### src/rtl/qc_ldpc_pkg.sv
// Shared types and helpers for the QC-LDPC datapath blocks.
package qc_ldpc_pkg;

  localparam int MAXZ_DEFAULT  = 16;
  localparam int TAG_W_DEFAULT = 8;
  localparam int SW_DEFAULT    = $clog2(MAXZ_DEFAULT);
  localparam int ZW_DEFAULT    = $clog2(MAXZ_DEFAULT + 1);

  typedef enum logic {
    SHIFT_RIGHT = 1'b0,
    SHIFT_LEFT  = 1'b1
  } shift_dir_e;

  typedef struct packed {
    logic [MAXZ_DEFAULT-1:0]  data;
    logic [SW_DEFAULT-1:0]    shift;
    logic [ZW_DEFAULT-1:0]    z;
    shift_dir_e               dir;
    logic [TAG_W_DEFAULT-1:0] tag;
  } shifter_beat_t;

  // Number of pipeline levels needed to consume log_w amount bits, per_cycle at a time.
  function automatic int clog2_ceil_div(input int log_w, input int per_cycle);
    return (log_w + per_cycle - 1) / per_cycle;
  endfunction

endpackage

### src/rtl/qc_barrel_stage.sv
// One pipeline level of the dual barrel shifter: applies N levels, starting at
// amount bit OFFSET, to A (right shift by r) and B (left shift by rc), then registers.
module qc_barrel_stage import qc_ldpc_pkg::*; #(
  parameter int MAXZ   = MAXZ_DEFAULT,
  parameter int SW     = SW_DEFAULT,
  parameter int TAG_W  = TAG_W_DEFAULT,
  parameter int OFFSET = 0,
  parameter int N      = 2
) (
  input  logic             CLK,
  input  logic             rst,
  input  logic             en,
  input  logic             src_valid,
  input  logic [MAXZ-1:0]  src_a,
  input  logic [MAXZ-1:0]  src_b,
  input  logic [MAXZ-1:0]  src_mask,
  input  logic [SW-1:0]    src_r,
  input  logic [SW-1:0]    src_rc,
  input  logic             src_err,
  input  logic [TAG_W-1:0] src_tag,
  output logic             dst_valid,
  output logic [MAXZ-1:0]  dst_a,
  output logic [MAXZ-1:0]  dst_b,
  output logic [MAXZ-1:0]  dst_mask,
  output logic [SW-1:0]    dst_r,
  output logic [SW-1:0]    dst_rc,
  output logic             dst_err,
  output logic [TAG_W-1:0] dst_tag
);

  logic [MAXZ-1:0] a_next;
  logic [MAXZ-1:0] b_next;

  always_comb begin
    a_next = src_a;
    b_next = src_b;
    for (int j = 0; j < N; j++) begin
      if (src_r[OFFSET + j])  a_next = a_next >> (32'd1 << (OFFSET + j));
      if (src_rc[OFFSET + j]) b_next = b_next << (32'd1 << (OFFSET + j));
    end
  end

  always_ff @(posedge CLK) begin
    if (rst) begin
      dst_valid <= 1'b0;
      dst_a     <= '0;
      dst_b     <= '0;
      dst_mask  <= '0;
      dst_r     <= '0;
      dst_rc    <= '0;
      dst_err   <= 1'b0;
      dst_tag   <= '0;
    end else if (en) begin
      dst_valid <= src_valid;
      dst_a     <= a_next;
      dst_b     <= b_next;
      dst_mask  <= src_mask;
      dst_r     <= src_r;
      dst_rc    <= src_rc;
      dst_err   <= src_err;
      dst_tag   <= src_tag;
    end
  end

endmodule

### src/rtl/qc_var_z_shifter.sv
// Pipelined variable-Z circular shifter: rotates the low in_z bits of a MAXZ-wide
// word by a runtime amount, with global-stall valid/ready handshaking and a tag.
module qc_var_z_shifter import qc_ldpc_pkg::*; #(
  parameter int  MAXZ             = MAXZ_DEFAULT,
  parameter int  STAGES_PER_CYCLE = 2,
  parameter int  TAG_W            = TAG_W_DEFAULT,
  localparam int LOG              = $clog2(MAXZ),
  localparam int SW               = LOG,
  localparam int ZW               = $clog2(MAXZ + 1)
) (
  input  logic             CLK,
  input  logic             rst,
  input  logic             in_valid,
  output logic             in_ready,
  input  logic [MAXZ-1:0]  in_data,
  input  logic [SW-1:0]    in_shift,
  input  logic [ZW-1:0]    in_z,
  input  logic             in_dir,
  input  logic [TAG_W-1:0] in_tag,
  output logic             out_valid,
  input  logic             out_ready,
  output logic [MAXZ-1:0]  out_data,
  output logic [TAG_W-1:0] out_tag,
  output logic             out_err
);

  localparam int P   = clog2_ceil_div(LOG, STAGES_PER_CYCLE);
  localparam int LAT = P + 2;

  logic adv;
  assign adv      = !out_valid || out_ready;
  assign in_ready = adv;

  logic [MAXZ-1:0] mask_c;
  logic [ZW-1:0]   shift_z;
  logic [ZW-1:0]   r_full;
  logic [ZW-1:0]   rc_full;
  logic            err_c;

  // Left rotation by s is folded into a right rotation by Z-s, so the shifter
  // only ever sees one direction; rc is the complementary left amount for the wrap.
  always_comb begin
    mask_c = '0;
    for (int i = 0; i < MAXZ; i++) begin
      mask_c[i] = (ZW'(i) < in_z);
    end
    shift_z = ZW'(in_shift);
    if ((shift_dir_e'(in_dir) == SHIFT_LEFT) && (shift_z != '0)) begin
      r_full = in_z - shift_z;
    end else begin
      r_full = shift_z;
    end
    rc_full = (r_full == '0) ? '0 : (in_z - r_full);
    err_c   = (in_z == '0) || (in_z > ZW'(MAXZ)) || (shift_z >= in_z);
  end

  logic             s0_valid;
  logic [MAXZ-1:0]  s0_x;
  logic [MAXZ-1:0]  s0_mask;
  logic [SW-1:0]    s0_r;
  logic [SW-1:0]    s0_rc;
  logic             s0_err;
  logic [TAG_W-1:0] s0_tag;

  always_ff @(posedge CLK) begin
    if (rst) begin
      s0_valid <= 1'b0;
      s0_x     <= '0;
      s0_mask  <= '0;
      s0_r     <= '0;
      s0_rc    <= '0;
      s0_err   <= 1'b0;
      s0_tag   <= '0;
    end else if (adv) begin
      s0_valid <= in_valid;
      s0_x     <= in_data & mask_c;
      s0_mask  <= mask_c;
      s0_r     <= SW'(r_full);
      s0_rc    <= SW'(rc_full);
      s0_err   <= err_c;
      s0_tag   <= in_tag;
    end
  end

  logic             pipe_valid [P];
  logic [MAXZ-1:0]  pipe_a     [P];
  logic [MAXZ-1:0]  pipe_b     [P];
  logic [MAXZ-1:0]  pipe_mask  [P];
  logic [SW-1:0]    pipe_r     [P];
  logic [SW-1:0]    pipe_rc    [P];
  logic             pipe_err   [P];
  logic [TAG_W-1:0] pipe_tag   [P];

  for (genvar g = 0; g < P; g++) begin : g_stage
    localparam int OFS = g * STAGES_PER_CYCLE;
    localparam int NL  = (g == P - 1) ? (LOG - OFS) : STAGES_PER_CYCLE;

    if (g == 0) begin : g_first
      qc_barrel_stage #(
        .MAXZ(MAXZ), .SW(SW), .TAG_W(TAG_W), .OFFSET(OFS), .N(NL)
      ) u_stage (
        .CLK(CLK), .rst(rst), .en(adv),
        .src_valid(s0_valid), .src_a(s0_x), .src_b(s0_x), .src_mask(s0_mask),
        .src_r(s0_r), .src_rc(s0_rc), .src_err(s0_err), .src_tag(s0_tag),
        .dst_valid(pipe_valid[g]), .dst_a(pipe_a[g]), .dst_b(pipe_b[g]),
        .dst_mask(pipe_mask[g]), .dst_r(pipe_r[g]), .dst_rc(pipe_rc[g]),
        .dst_err(pipe_err[g]), .dst_tag(pipe_tag[g])
      );
    end else begin : g_next
      qc_barrel_stage #(
        .MAXZ(MAXZ), .SW(SW), .TAG_W(TAG_W), .OFFSET(OFS), .N(NL)
      ) u_stage (
        .CLK(CLK), .rst(rst), .en(adv),
        .src_valid(pipe_valid[g-1]), .src_a(pipe_a[g-1]), .src_b(pipe_b[g-1]),
        .src_mask(pipe_mask[g-1]), .src_r(pipe_r[g-1]), .src_rc(pipe_rc[g-1]),
        .src_err(pipe_err[g-1]), .src_tag(pipe_tag[g-1]),
        .dst_valid(pipe_valid[g]), .dst_a(pipe_a[g]), .dst_b(pipe_b[g]),
        .dst_mask(pipe_mask[g]), .dst_r(pipe_r[g]), .dst_rc(pipe_rc[g]),
        .dst_err(pipe_err[g]), .dst_tag(pipe_tag[g])
      );
    end
  end

  // Merge the two shifted halves; the mask drops the wrapped copy above Z.
  always_ff @(posedge CLK) begin
    if (rst) begin
      out_valid <= 1'b0;
      out_data  <= '0;
      out_tag   <= '0;
      out_err   <= 1'b0;
    end else if (adv) begin
      out_valid <= pipe_valid[P-1];
      out_data  <= pipe_err[P-1] ? '0 : ((pipe_a[P-1] | pipe_b[P-1]) & pipe_mask[P-1]);
      out_tag   <= pipe_tag[P-1];
      out_err   <= pipe_err[P-1];
    end
  end

endmodule

### config.mk
export PLATFORM = asap7
export DESIGN_NAME = qc_var_z_shifter
export DESIGN_NICKNAME = d
export VERILOG_FILES = /design/src/rtl/qc_ldpc_pkg.sv /design/src/rtl/qc_barrel_stage.sv /design/src/rtl/qc_var_z_shifter.sv
export SDC_FILE = /design/constraint.sdc
export NUM_CORES = 1
export LEC_CHECK = 0
export CAP_MARGIN = 30
export CORE_ASPECT_RATIO = 0.7
export CORE_MARGIN = 1
export CORE_UTILIZATION = 61
export CORNER = BC
export CTS_BUF_LIST = BUFx16f_ASAP7_75t_R
export DETAILED_ROUTE_END_ITERATION = 7
export DONT_BUFFER_PORTS = 1
export HOLD_SLACK_MARGIN = 2.0
export PLACE_DENSITY = 0.86
export SLEW_MARGIN = 30
export SYNTH_ARGS = -nofsm -noshare
export SYNTH_HDL_FRONTEND = slang
export SYNTH_HIERARCHICAL = 1
export SYNTH_MINIMUM_KEEP_SIZE = 0
export SYNTH_SLANG_ARGS = --single-unit
### constraint.sdc
# times in ps, capacitances in fF
create_clock -name CLK -period 421 [get_ports CLK]
set_input_delay 126.3 -clock CLK [delete_from_list [all_inputs] [get_ports CLK]]
set_output_delay 126.3 -clock CLK [all_outputs]
set_load 1 [all_outputs]
### Yosys cells after proc, flatten, opt, wreduce, memory -nomap -nowiden

Index checks and enable logic that the tools add are counted.
Widths: inputs -> output; s select.

| operators by class | value |
|---|---|
| add/sub/neg operators | 2 |
| $lt $le $gt $ge | 18 |
| muxes and demuxes | 11 |
| bitwise gates (word level) | 3 |
| reduce and logical (&&, ||, !) cells | 8 |

Operator list:

| cell | count |
|---|---|
| $mux 16 | 9 |
| $lt 4x5->1 const A | 8 |
| $and 16x16->16 | 2 |
| $lt 3x5->1 const A | 4 |
| $or 16x16->16 | 1 |
| $logic_not 5->1 | 2 |
| $lt 1x5->1 const A | 2 |
| $lt 2x5->1 const A | 2 |
| $ge 4x5->1 | 1 |
| $gt 5x5->1 const B | 1 |
| $mux 5 | 1 |
| $sub 5x4->5 | 1 |
| $mux 4 | 1 |
| $reduce_bool 4->1 | 1 |
| $sub 4x4->4 | 1 |
| $logic_or 1x1->1 | 3 |
| $logic_and 1x1->1 | 1 |
| $logic_not 1->1 | 1 |

| storage, ports and cells | value |
|---|---|
| register bits after elaboration | 200 |
| output and inout bits | 27 |
| logic and storage cells | 67 |

### Logic depth before layout (Yosys ltp)

Gate-level depths: netlist of run 1.

| logic depth | value |
|---|---|
| word-level depth | 5 |
| gate-level depth with buffers | 12 |
| gate-level depth less buffers | 12 |

### Cells and area by module

Netlist of run 1, hierarchy kept.

Modules (own cells, without submodules):

| module | instances | cells each | area an instance (um^2) |
|---|---|---|---|
| qc_var_z_shifter | 1 | 466 | 54.923 |
| qc_barrel_stage at g_stage[0].g_first.u_stage | 1 | 392 | 47.312 |
| qc_barrel_stage at g_stage[1].g_next.u_stage | 1 | 372 | 46.219 |

### Worst setup path after synthesis of run 1

No wires, ideal clock.

| path | value |
|---|---|
| kind | in2reg |
| start point | input port in_z[0] |
| end point | register s0_rc[3] |
| library setup time | 9.2 ps |
| data arrival time | 346.0 ps |
| required time | 411.8 ps |
| path slack | 65.8 ps |
| stages | 12 |
| buffers on the path | 1 |
| path through | BUFx2 > NOR2x1 > INVx1 > FAx1 > INVx1 > FAx1 > XOR2x2 > AO21x1 > OA21x2 > AND3x1 > OAI21x1 > AO32x1 |

| on the way | value |
|---|---|
| cells in the longest elaborated chain, start to end | 4 |

Ends and longest elaborated chain:

| item | RTL line | RTL |
|---|---|---|
| start, declared | qc_var_z_shifter.sv:17 | `input logic [ZW-1:0] in_z,` |
| $sub 5x4->5 | qc_var_z_shifter.sv:49 | `r_full = in_z - shift_z;` |
| $mux 5 | qc_var_z_shifter.sv:48 | `if ((shift_dir_e'(in_dir) == SHIFT_LEFT) && (shift_z != '0)) begin` |
| $sub 4x4->4 or $logic_not 5->1 (tied branches) | qc_var_z_shifter.sv:53 | `rc_full = (r_full == '0) ? '0 : (in_z - r_full);` |
| $mux 4 * | qc_var_z_shifter.sv:53 |  |
| end signal, assigned | qc_var_z_shifter.sv:79 | `s0_rc <= SW'(rc_full);` |
| end, declared | qc_var_z_shifter.sv:61 | `logic [SW-1:0] s0_rc;` |

Mark *: on every way between the ends. The rest lies on a longest branch, timed or not.
A chain may end at the register's enable or synchronous reset.

### Final worst setup path of run 1

| path | value |
|---|---|
| start point | input port in_shift[0] |
| end point | register s0_rc[3] |

| on the way | value |
|---|---|
| cells in the longest elaborated chain, start to end | 5 |

Ends and longest elaborated chain:

| item | RTL line | RTL |
|---|---|---|
| start, declared | qc_var_z_shifter.sv:16 | `input logic [SW-1:0] in_shift,` |
| parallel branches: the longest is 2 deep, another holds $sub 5x4->5 | - |  |
| $mux 5 * | qc_var_z_shifter.sv:48 |  |
| $sub 4x4->4 or $logic_not 5->1 (tied branches) | qc_var_z_shifter.sv:53 |  |
| $mux 4 * | qc_var_z_shifter.sv:53 |  |

Mark *: on every way between the ends.

==> out/qor.yml, run 1 <==
status: "complete, no violations"
syn_area_per_cell_sq_um: 0.120
path_clk_slew_ps: 12
cts_buffer_depth: 2
setup_slack_ps: 111
max_freq_mhz: 3230
initial_core_util: 0.616
p_leak_uw: 0.0986
drc: 0
port_buffers: 0
maxCapViolations: 0
grt_start_max_net_pins: 75
grt_pass1_vias: 8232
cp.required_ps: 463
numCtsBuffers: 17
row_count: 47
drive_above_1_share: 0.314
n_fill_cell: 1051
worstReg2RegStart: "out_valid"
cp-endpoint: "s0_rc[3]"
drv_slew: 0
die_height_um: 14.8
cp-startpoint: "in_shift[0]"
worstSetupStartpointType: "primary input"
core_area_sq_um: 231
drtIter0Drc: 310
r2r_end: "g_stage[1].g_next.u_stage/dst_mask[1]"
p_int_uw: 1300
max-vdd-ir-drop_mv: 5.04
postCtsHoldBufs: 0
ios: 65
path_max_fanout: 4
via_count: 9492
m4_length_um: 431
top_layer: "M5"
grt_pass1_wl_mm: 4.20
wl_m2_mm: 1.08
period_minus_slack_ps: 310
antenna_cells: 0
drt-total-wl_mm: 2.71
hp-class: "reg -> reg"
arrival_ps: 352
m3_length_mm: 1.16
fin_util: 0.639
power_frac_clock: 0.430
gp_congestion: 0.575
pre_cts_slack_ps: 60.3
track_usage: 0.111
reg2reg_depth: 6
maxSlewHeadroom: 0.485
ant_nets: 0
rsz0062_at_grt: "false"
post-route-period-util: 0.736
fin_skew_ps: 8.26
hold_violations: 0
clk_latency_ps: 52
clock-sinks: 196
dr.pass1.iters: 4
wl_per_cell_um: 2.18
crit_type: "in -> reg"
ys_warn_count: 34
reg2reg_setup_slack_ps: 168
p_switching_uw: 463
setup_viol: 0
tns_ps: 0
postSynthCellCount: 1186
area_delta_synth_final_pct: 3.80
p_comb_frac: 0.129
cp-end-kind: "flop"
via_per_inst: 7.64
nNetsFinal: 1175
cts_tree: "done"
syn-cell-area_sq_um: 142
sw_frac_of_total: 0.262
dieArea_sq_um: 299
cts_setup_buffers: 0
p_per_area_nw_per_um2: 12000
cts_resized: 0
h-tree-depth: 4
synth_nets: 1226
worst_pin_slew_ps: 165
die_w_um: 20.2
cts-root-buf: "BUFx16f"
overflow: 0
post-dp-hpwl_mm: 1.92
p_seq_frac: 0.441
## power by group through the flow
stage                     Sequential [uW]  Combinational, uW  Clock (uW)
after global routing                  780                238         779
after CTS                             780                226         755
after detailed placement              799                225           0
after global placement                799                222           0
after floorplan                       796                220           0
final                                 779                228         758
## layout make-up
cell class / count / area (sq um) / share of cell area
multi-input cells: 664 / 67.1 / 0.455
clock buffers: 19 / 6.09 / 0.0413
flip-flops and latches: 196 / 57.2 / 0.387
clock inverters: 13 / 2.38 / 0.0161
well taps: 94 / 2.74 / 0.0186
inverters: 242 / 10.8 / 0.0731
repair buffers: 14 / 1.34 / 0.00909
## worst min path at each step
| stage | cells past startpoint | slack (ps) | startpoint | endpoint |
|---|---|---|---|---|
| 5_1_grt | 2 | 47 | g_stage[1].g_next.u_stage/dst_valid | out_valid |
| 3_3_place_gp | 2 | 46 | s0_x[10] | s0_x[10] |
| 2_1_floorplan | 2 | 45 | s0_rc[2] | s0_rc[2] |
| 4_1_cts | 2 | 46 | s0_x[10] | s0_x[10] |
| 3_5_place_dp | 2 | 46 | s0_x[10] | s0_x[10] |
| 6_report | 2 | 46 | s0_x[10] | s0_x[10] |
## worst max-delay path, stage by stage
cell	delay [ps]
INVx1	9
NOR2x1	15
INVx1	11
FAx1	28
INVx1	16
FAx1	21
XOR2x2	33
AO21x1	14
OA21x2	18
AND3x1	21
OAI21x1	14
AO32x1	26
## stage by stage
stage	hold WS, ps	std cells	instance area, sq um	total power [uW]
2_1_floorplan	44.5	1186	142	1020
3_3_place_gp	45.5	1210	139	1020
3_5_place_dp	45.6	1210	139	1020
4_1_cts	45.9	1242	148	1760
5_1_grt	47.0	1242	148	1800
6_report	45.8	1242	148	1760
## registers in the layout, summed over array words and instances, names as in the netlist, 2 cells and up
signal and cells:
g_stage.g_first.u_stage/dst_mask 16, g_stage.g_next.u_stage/dst_a 16, g_stage.g_first.u_stage/dst_a 16, g_stage.g_first.u_stage/dst_r 2, g_stage.g_next.u_stage/dst_mask 16, g_stage.g_next.u_stage/dst_b 16
s0_mask 16, s0_r 4, g_stage.g_next.u_stage/dst_tag 8, out_tag 8, s0_tag 8, out_data 16
s0_x 16, g_stage.g_first.u_stage/dst_rc 2, g_stage.g_first.u_stage/dst_tag 8, s0_rc 4, g_stage.g_first.u_stage/dst_b 16
## metal layers
| metal | vias up | GRT usage |
|---|---|---|
| M7 | - | 0 |
| M6 | 0 | 0 |
| M5 | 0 | 0.0203 |
| M4 | 50 | 0.0479 |
| M3 | 670 | 0.194 |
| M2 | 5025 | 0.280 |
| M1 | 3747 | - |
## cell usage in the layout (no fill, tap or decap), types with 2 or more instances in the layout
cell	count
OA22x2	3
AND2x2	110
OAI22x1	8
AOI21x1	13
BUFx6f	2
INVx5	2
OR2x2	39
XNOR2x2	10
AND4x1	13
BUFx3	12
INVx3	4
OR4x1	18
FAx1	2
AND2x4	4
INVx1	235
AND3x1	31
OA21x2	35
NOR2x1	58
DFFHQNx1	196
NAND2x1	79
AO22x1	5
AO32x1	30
AO21x1	61
BUFx16f	19
INVx2	6
AOI211x1	5
OA211x2	100
INVx6	2
CKINVDCx6p67	2
AO221x1	17
OR3x1	13
OAI21x1	4
MAJx2	2
CKINVDCx5p33	3
Power figures use the tool's default switching activity.
==> run 2, diff against run 1 <==
Settings changed: CORE_UTILIZATION 61 to 57, PLACE_DENSITY 0.86 to 0.85.
Clock period 421 ps to 280 ps, I/O delays scaled along.
==> run 2 against run 1 <==
  * Core utilization shrank 3.7 points
  * Total power grew 44%
  * Combinational power grew 52%
  * Wire length is essentially flat
  * Sequential power grew 50%
  * Clock power grew 36%
  * Via count grew 1.6%
  * Sequential cell count is the same
  * Clock-buffer cell count shrank 2
  * Final area shrank 0.28%
  * Clock skew shrank 3.1 ps
  * Highest routed layer is now M6
==> out/qor.yml, run 2 (synthesis results as in run 1) <==
status: "complete, no violations"
dieArea_sq_um: 318  # +6.2%
cts-root-buf: "BUFx16f"
drv_slew: 0  # unchanged
post-route-period-util: 0.877
reg2reg_setup_slack_ps: 70  # -98 ps
gp_congestion: 0.593  # +3.0%
cp-end-kind: "output port"
initial_core_util: 0.582  # -0.0336
tns_ps: 0  # unchanged
fin_util: 0.603  # -0.0365
arrival_ps: 161  # -190 ps
maxCapViolations: 0  # unchanged
clk_latency_ps: 48  # -4 ps
hp-class: "in -> reg"
path_clk_slew_ps: 12  # about the same
p_leak_uw: 0.0990  # +0.47%
cts_tree: "done"
reg2reg_depth: 6  # unchanged
overflow: 0  # unchanged
max_freq_mhz: 4070
min_to: "s0_mask[10]"
antenna_cells: 0  # unchanged
row_count: 48  # +2.1%
sw_frac_of_total: 0.260  # -0.00199
layout_common_cells: "233 x INVx1, 196 x DFFHQNx1, 110 x AND2x2"
worstSetupStartpointType: "flop"
post-dp-hpwl_mm: 1.99  # +3.7%
setup_viol: 0  # unchanged
ios: 65  # unchanged
clock-sinks: 196  # unchanged
die_w_um: 20.9  # +3.1%
p_seq_frac: 0.460  # +0.019
cts_resized: 0  # unchanged
drtIter0Drc: 368  # +19%
crit_type: "reg -> out"
nNetsFinal: 1183  # +0.68%
drive_above_1_share: 0.320  # +0.00676
via_count: 9644  # +1.6%
h-tree-depth: 4  # unchanged
hold_violations: 0  # unchanged
power_frac_clock: 0.404  # -0.026
whs_path_depth: 1  # -1
max-vdd-ir-drop_mv: 7.75  # +54%
track_usage: 0.104  # -0.00644
numCtsBuffers: 17  # unchanged
cts_buffer_depth: 2  # unchanged
port_buffers: 0  # unchanged
worstReg2RegStart: "out_valid"
ant_nets: 0  # unchanged
path_max_fanout: 31  # +27
hp-start: "rst"
core_area_sq_um: 244  # +5.8%
setup_slack_ps: 34.6  # -76.4 ps
dpl_cell_area_sq_um: 140  # +0.77%
period_minus_slack_ps: 245
wl_per_cell_um: 2.17  # -0.76%
p_int_uw: 1880  # +45%
dr.pass1.iters: 4  # unchanged
maxSlewHeadroom: 0.682  # +0.198
cts_setup_buffers: 0  # unchanged
die_height_um: 15.2  # +3.0%
p_switching_uw: 663  # +43%
final_area_sq_um: 147  # -0.28%
worst_pin_slew_ps: 102  # -63.2 ps
r2r_end: "g_stage[1].g_next.u_stage/dst_mask[0]"
pre_cts_slack_ps: -13.4  # -73.7 ps
drc: 0  # unchanged
grt_pass1_wl_mm: 4.23  # +0.79%
n_fill_cell: 1125  # +7.0%
fin_skew_ps: 5.20  # -3.05 ps
p_comb_frac: 0.136  # +0.007
postCtsHoldBufs: 0  # unchanged
rsz0062_at_grt: "false"
grt_pass1_vias: 8209  # -0.28%
p_per_area_nw_per_um2: 17300  # +45%
final_common_cell: "INVx1"
grt_start_max_net_pins: 75  # unchanged
cp.required_ps: 196  # -267 ps
area_delta_synth_final_pct: 3.52
drt-total-wl_mm: 2.71  # about the same
via_per_inst: 7.71  # +0.87%
## run 2: layout make-up
class                   count  area (sq um)  share of cell area
clock buffers              17          5.45              0.0370
clock inverters            14          1.53              0.0104
inverters                 242          10.8              0.0735
multi-input cells         664          67.2               0.456
flip-flops and latches    196          57.2               0.388
well taps                  96          2.80              0.0190
repair buffers             22          2.27              0.0155
## run 2: through the flow
stage,hold WS [ps],std cells,power (uW)
floorplan,44.5,1186,1530
global placement,45.4,1220,1540
detailed placement,45.7,1220,1540
CTS,33.5,1251,2550
global route,34.4,1251,2600
finish,35.3,1251,2550
## run 2: worst max-delay path by stage
| stage | start | end | cells after the start |
|---|---|---|---|
| after floorplan | in_z[0] | s0_rc[3] | 12 |
| after global placement | in_shift[0] | s0_rc[3] | 12 |
| after detailed placement | in_shift[0] | s0_rc[3] | 12 |
| after CTS | out_valid | in_ready | 3 |
| after global routing | out_valid | in_ready | 3 |
| final | out_valid | in_ready | 3 |
## run 2: critical path: stages (launching register included)
cell and delay [ps]:
DFFHQNx1 43, NOR2x1 19, INVx3 22, BUFx6f 26
## run 2: power groups by stage
stage	clock network, uW	registers, uW	logic, uW
2_1_floorplan	0	1200	333
3_3_place_gp	0	1200	339
3_5_place_dp	0	1200	343
4_1_cts	1030	1170	344
5_1_grt	1070	1170	362
6_report	1030	1170	347
## run 2: metal layers
| layer | wire, um | global-route usage |
|---|---|---|
| M7 | 0 | 0 |
| M6 | 2 | 0 |
| M5 | 50 | 0.0208 |
| M4 | 444 | 0.0404 |
| M3 | 1110 | 0.172 |
| M2 | 1100 | 0.280 |
==> run 3, diff against run 2 <==
Settings changed: CTS_CLUSTER_DIAMETER from default to 25, RECOVER_POWER from default to 50, SYNTH_HIERARCHICAL 1 to default, SYNTH_MINIMUM_KEEP_SIZE 0 to default.
==> run 3 against run 2 <==
  * Sequential cell count stayed put
  * Synthesized cell count down 9.6%
  * Register-to-register slack worse by 38 ps
  * Wire length decreased by 5.8%
  * Final cell count down 9.5%
  * Fmax decreased by 0.90%
  * Core utilization up 0.82 points
  * Clock-buffer cell count increased by 3
  * Largest cell class unchanged
  * Sequential power increased by 5%
  * First-iteration DRC count up 2.7%
  * Die area is 2.7% lower
  * Hold slack got worse by 0.69 ps
==> out/qor.yml, run 3 <==
status: "complete, no violations"
row_count: 47  # -2.1%
grt_pass1_wl_mm: 4.05  # -4.3%
cts_setup_buffers: 0  # unchanged
h-tree-depth: 4  # unchanged
worst_pin_slew_ps: 209  # +107 ps
maxSlewHeadroom: 0.347  # -0.335
core_area_sq_um: 235  # -3.8%
dpl_cell_area_sq_um: 136  # -2.7%
ios: 65  # unchanged
synth_area_leaders: "DFFHQNx1 41%, OA211x2 13%, NAND2x1 8.7%, AO21x1 4.1%, BUFx2 4.1%"
reg2reg_setup_slack_ps: 33  # -38 ps
cp-startpoint: "rst"
cts-root-buf: "BUFx16f"
drc: 0  # unchanged
grt_pass1_vias: 7934  # -3.3%
hold_violations: 0  # unchanged
cts_resized: 0  # unchanged
arrival_ps: 287  # +126 ps
gp_congestion: 0.587  # -0.96%
clock-sinks: 196  # unchanged
synth_common_cells: "196 x DFFHQNx1, 158 x OA211x2, 137 x NAND2x1"
path_clk_slew_ps: 11  # about the same
dr.pass1.iters: 4  # unchanged
numCtsBuffers: 17  # unchanged
p_leak_uw: 0.0935  # -5.6%
post-dp-hpwl_mm: 1.82  # -8.3%
drt-total-wl_mm: 2.55  # -5.8%
antenna_cells: 0  # unchanged
cts_buffer_depth: 2  # unchanged
syn-cell-area_sq_um: 138  # -3.1%
synth.distinct_cells: 38
setup_viol: 0  # unchanged
ys_seq_elements: 196
synth_most_common_cell: "DFFHQNx1"
max_freq_mhz: 4040  # -0.90%
maxCapViolations: 0  # unchanged
max-vdd-ir-drop_mv: 8.53  # +10%
drv_slew: 0  # unchanged
initial_core_util: 0.587  # +0.00425
via_count: 9042  # -6.2%
die_w_um: 20.6  # -1.4%
final_area_sq_um: 144  # -2.5%
reg2reg_depth: 5  # -1
postCtsHoldBufs: 0  # unchanged
cp-endpoint: "g_stage[0].g_first.u_stage.dst_rc[2]"
wl_per_cell_um: 2.26  # +4.1%
final_common_cell: "DFFHQNx1"
ant_nets: 0  # unchanged
path_cells: "INVx1, BUFx24, OA211x2"
die_height_um: 15.0  # -1.3%
area_delta_synth_final_pct: 4.17
postSynthCellCount: 1072  # -9.6%
finalPower_uw: 2790  # +9.3%
drive_above_1_share: 0.333  # +0.0130
port_buffers: 0  # unchanged
cp-end-kind: "flop"
ys_warn_count: 1  # -97%
cp.required_ps: 319  # +123 ps
whs_path_depth: 1  # unchanged
path_max_fanout: 80  # +160%
drtIter0Drc: 378  # +2.7%
yosysTopAreaCell: "DFFHQNx1"
tns_ps: 0  # unchanged
track_usage: 0.101  # -0.00364
cpMaxStageDelayCell: "OA211x2"
crit_type: "in -> reg"
clk_latency_ps: 48  # about the same
p_per_area_nw_per_um2: 19400  # +12%
hp-class: "reg -> reg"
overflow: 0  # unchanged
worstReg2RegStart: "out_valid"
fin_skew_ps: 4.97  # -0.227 ps
post-route-period-util: 0.885  # +0.00800
worstSetupStartpointType: "primary input"
via_per_inst: 7.99  # +3.6%
cpPeakStageDelay_ps: 56  # +14 ps
grt_start_max_net_pins: 81  # +8.0%
cts_tree: "done"
synth_top_area_share: 0.415
rsz0062_at_grt: "false"
period_minus_slack_ps: 248  # +2.24 ps
synth_nets: 1111  # -9.4%
synth-main-ff-cell: "DFFHQNx1"
async_flop_share: 0
layout_common_cells: "196 x DFFHQNx1, 158 x OA211x2, 137 x NAND2x1"
timing.hold.ws_ps: 34.6  # -0.686 ps
nNetsFinal: 1064  # -10%
syn_area_per_cell_sq_um: 0.129  # +7.2%
r2r_end: "g_stage[0].g_first.u_stage.dst_b[1]"
dieArea_sq_um: 309  # -2.7%
yosysSeqAreaShare: 0.415
## run 3: how the worst min path moves through the flow
stage | startpoint | endpoint | slack, ps
final | g_stage[1].g_next.u_stage.dst_valid | out_valid | 35
after global placement | g_stage[1].g_next.u_stage.dst_valid | out_valid | 38
after detailed placement | g_stage[1].g_next.u_stage.dst_valid | out_valid | 38
after floorplan | g_stage[1].g_next.u_stage.dst_valid | out_valid | 37
after global routing | g_stage[1].g_next.u_stage.dst_valid | out_valid | 37
after CTS | g_stage[1].g_next.u_stage.dst_valid | out_valid | 35
## run 3: cells by family (layout without fill, tap and decap cells)
| kind of cell | Yosys count | after routing | synth area share |
|---|---|---|---|
| xor+xnor | 11 | 11 | 0.0128 |
| buf+inv | 217 | 183 | 0.0925 |
| compound gates | 334 | 334 | 0.278 |
| flops | 196 | 196 | 0.415 |
| fa+ha+maj | 2 | 2 | 0.00243 |
| simple gates | 312 | 312 | 0.200 |
## run 3: per-stage QoR
stage               cells   util  worst slack, ps
floorplan            1072      -            -8.64
global placement     1100  0.580            -2.20
CTS                  1132  0.612             46.6
detailed placement   1100  0.580            -5.41
global route         1132  0.611             25.6
finish               1132  0.611             32.3
## run 3: power breakdown
part	leakage, uW	internal [uW]	switching, uW
clock network	0.00709	669	448
registers	0.0317	1160	62.6
logic	0.0547	241	201
total	0.0935	2070	711
## run 3: routing by layer
metal	routed length (um)	global-route usage
M5	48	0.0204
M7	0	0
M4	319	0.0321
M6	0	0
M3	1120	0.175
M2	1070	0.267
## run 3: final cells by class
class / instances / area, sq um
clock buffers: 20 / 6.42
fillers: 1100 / 91.4
inverters: 126 / 5.60
clock inverters: 12 / 1.06
repair buffers: 25 / 2.62
multi-input cells: 659 / 68.0
flip-flops and latches: 196 / 57.2
well taps: 94 / 2.74
## run 3: critical path: cells and delay by family
kind / cells / cell delay [ps]
compound gates: 1 / 56
buf+inv: 2 / 89
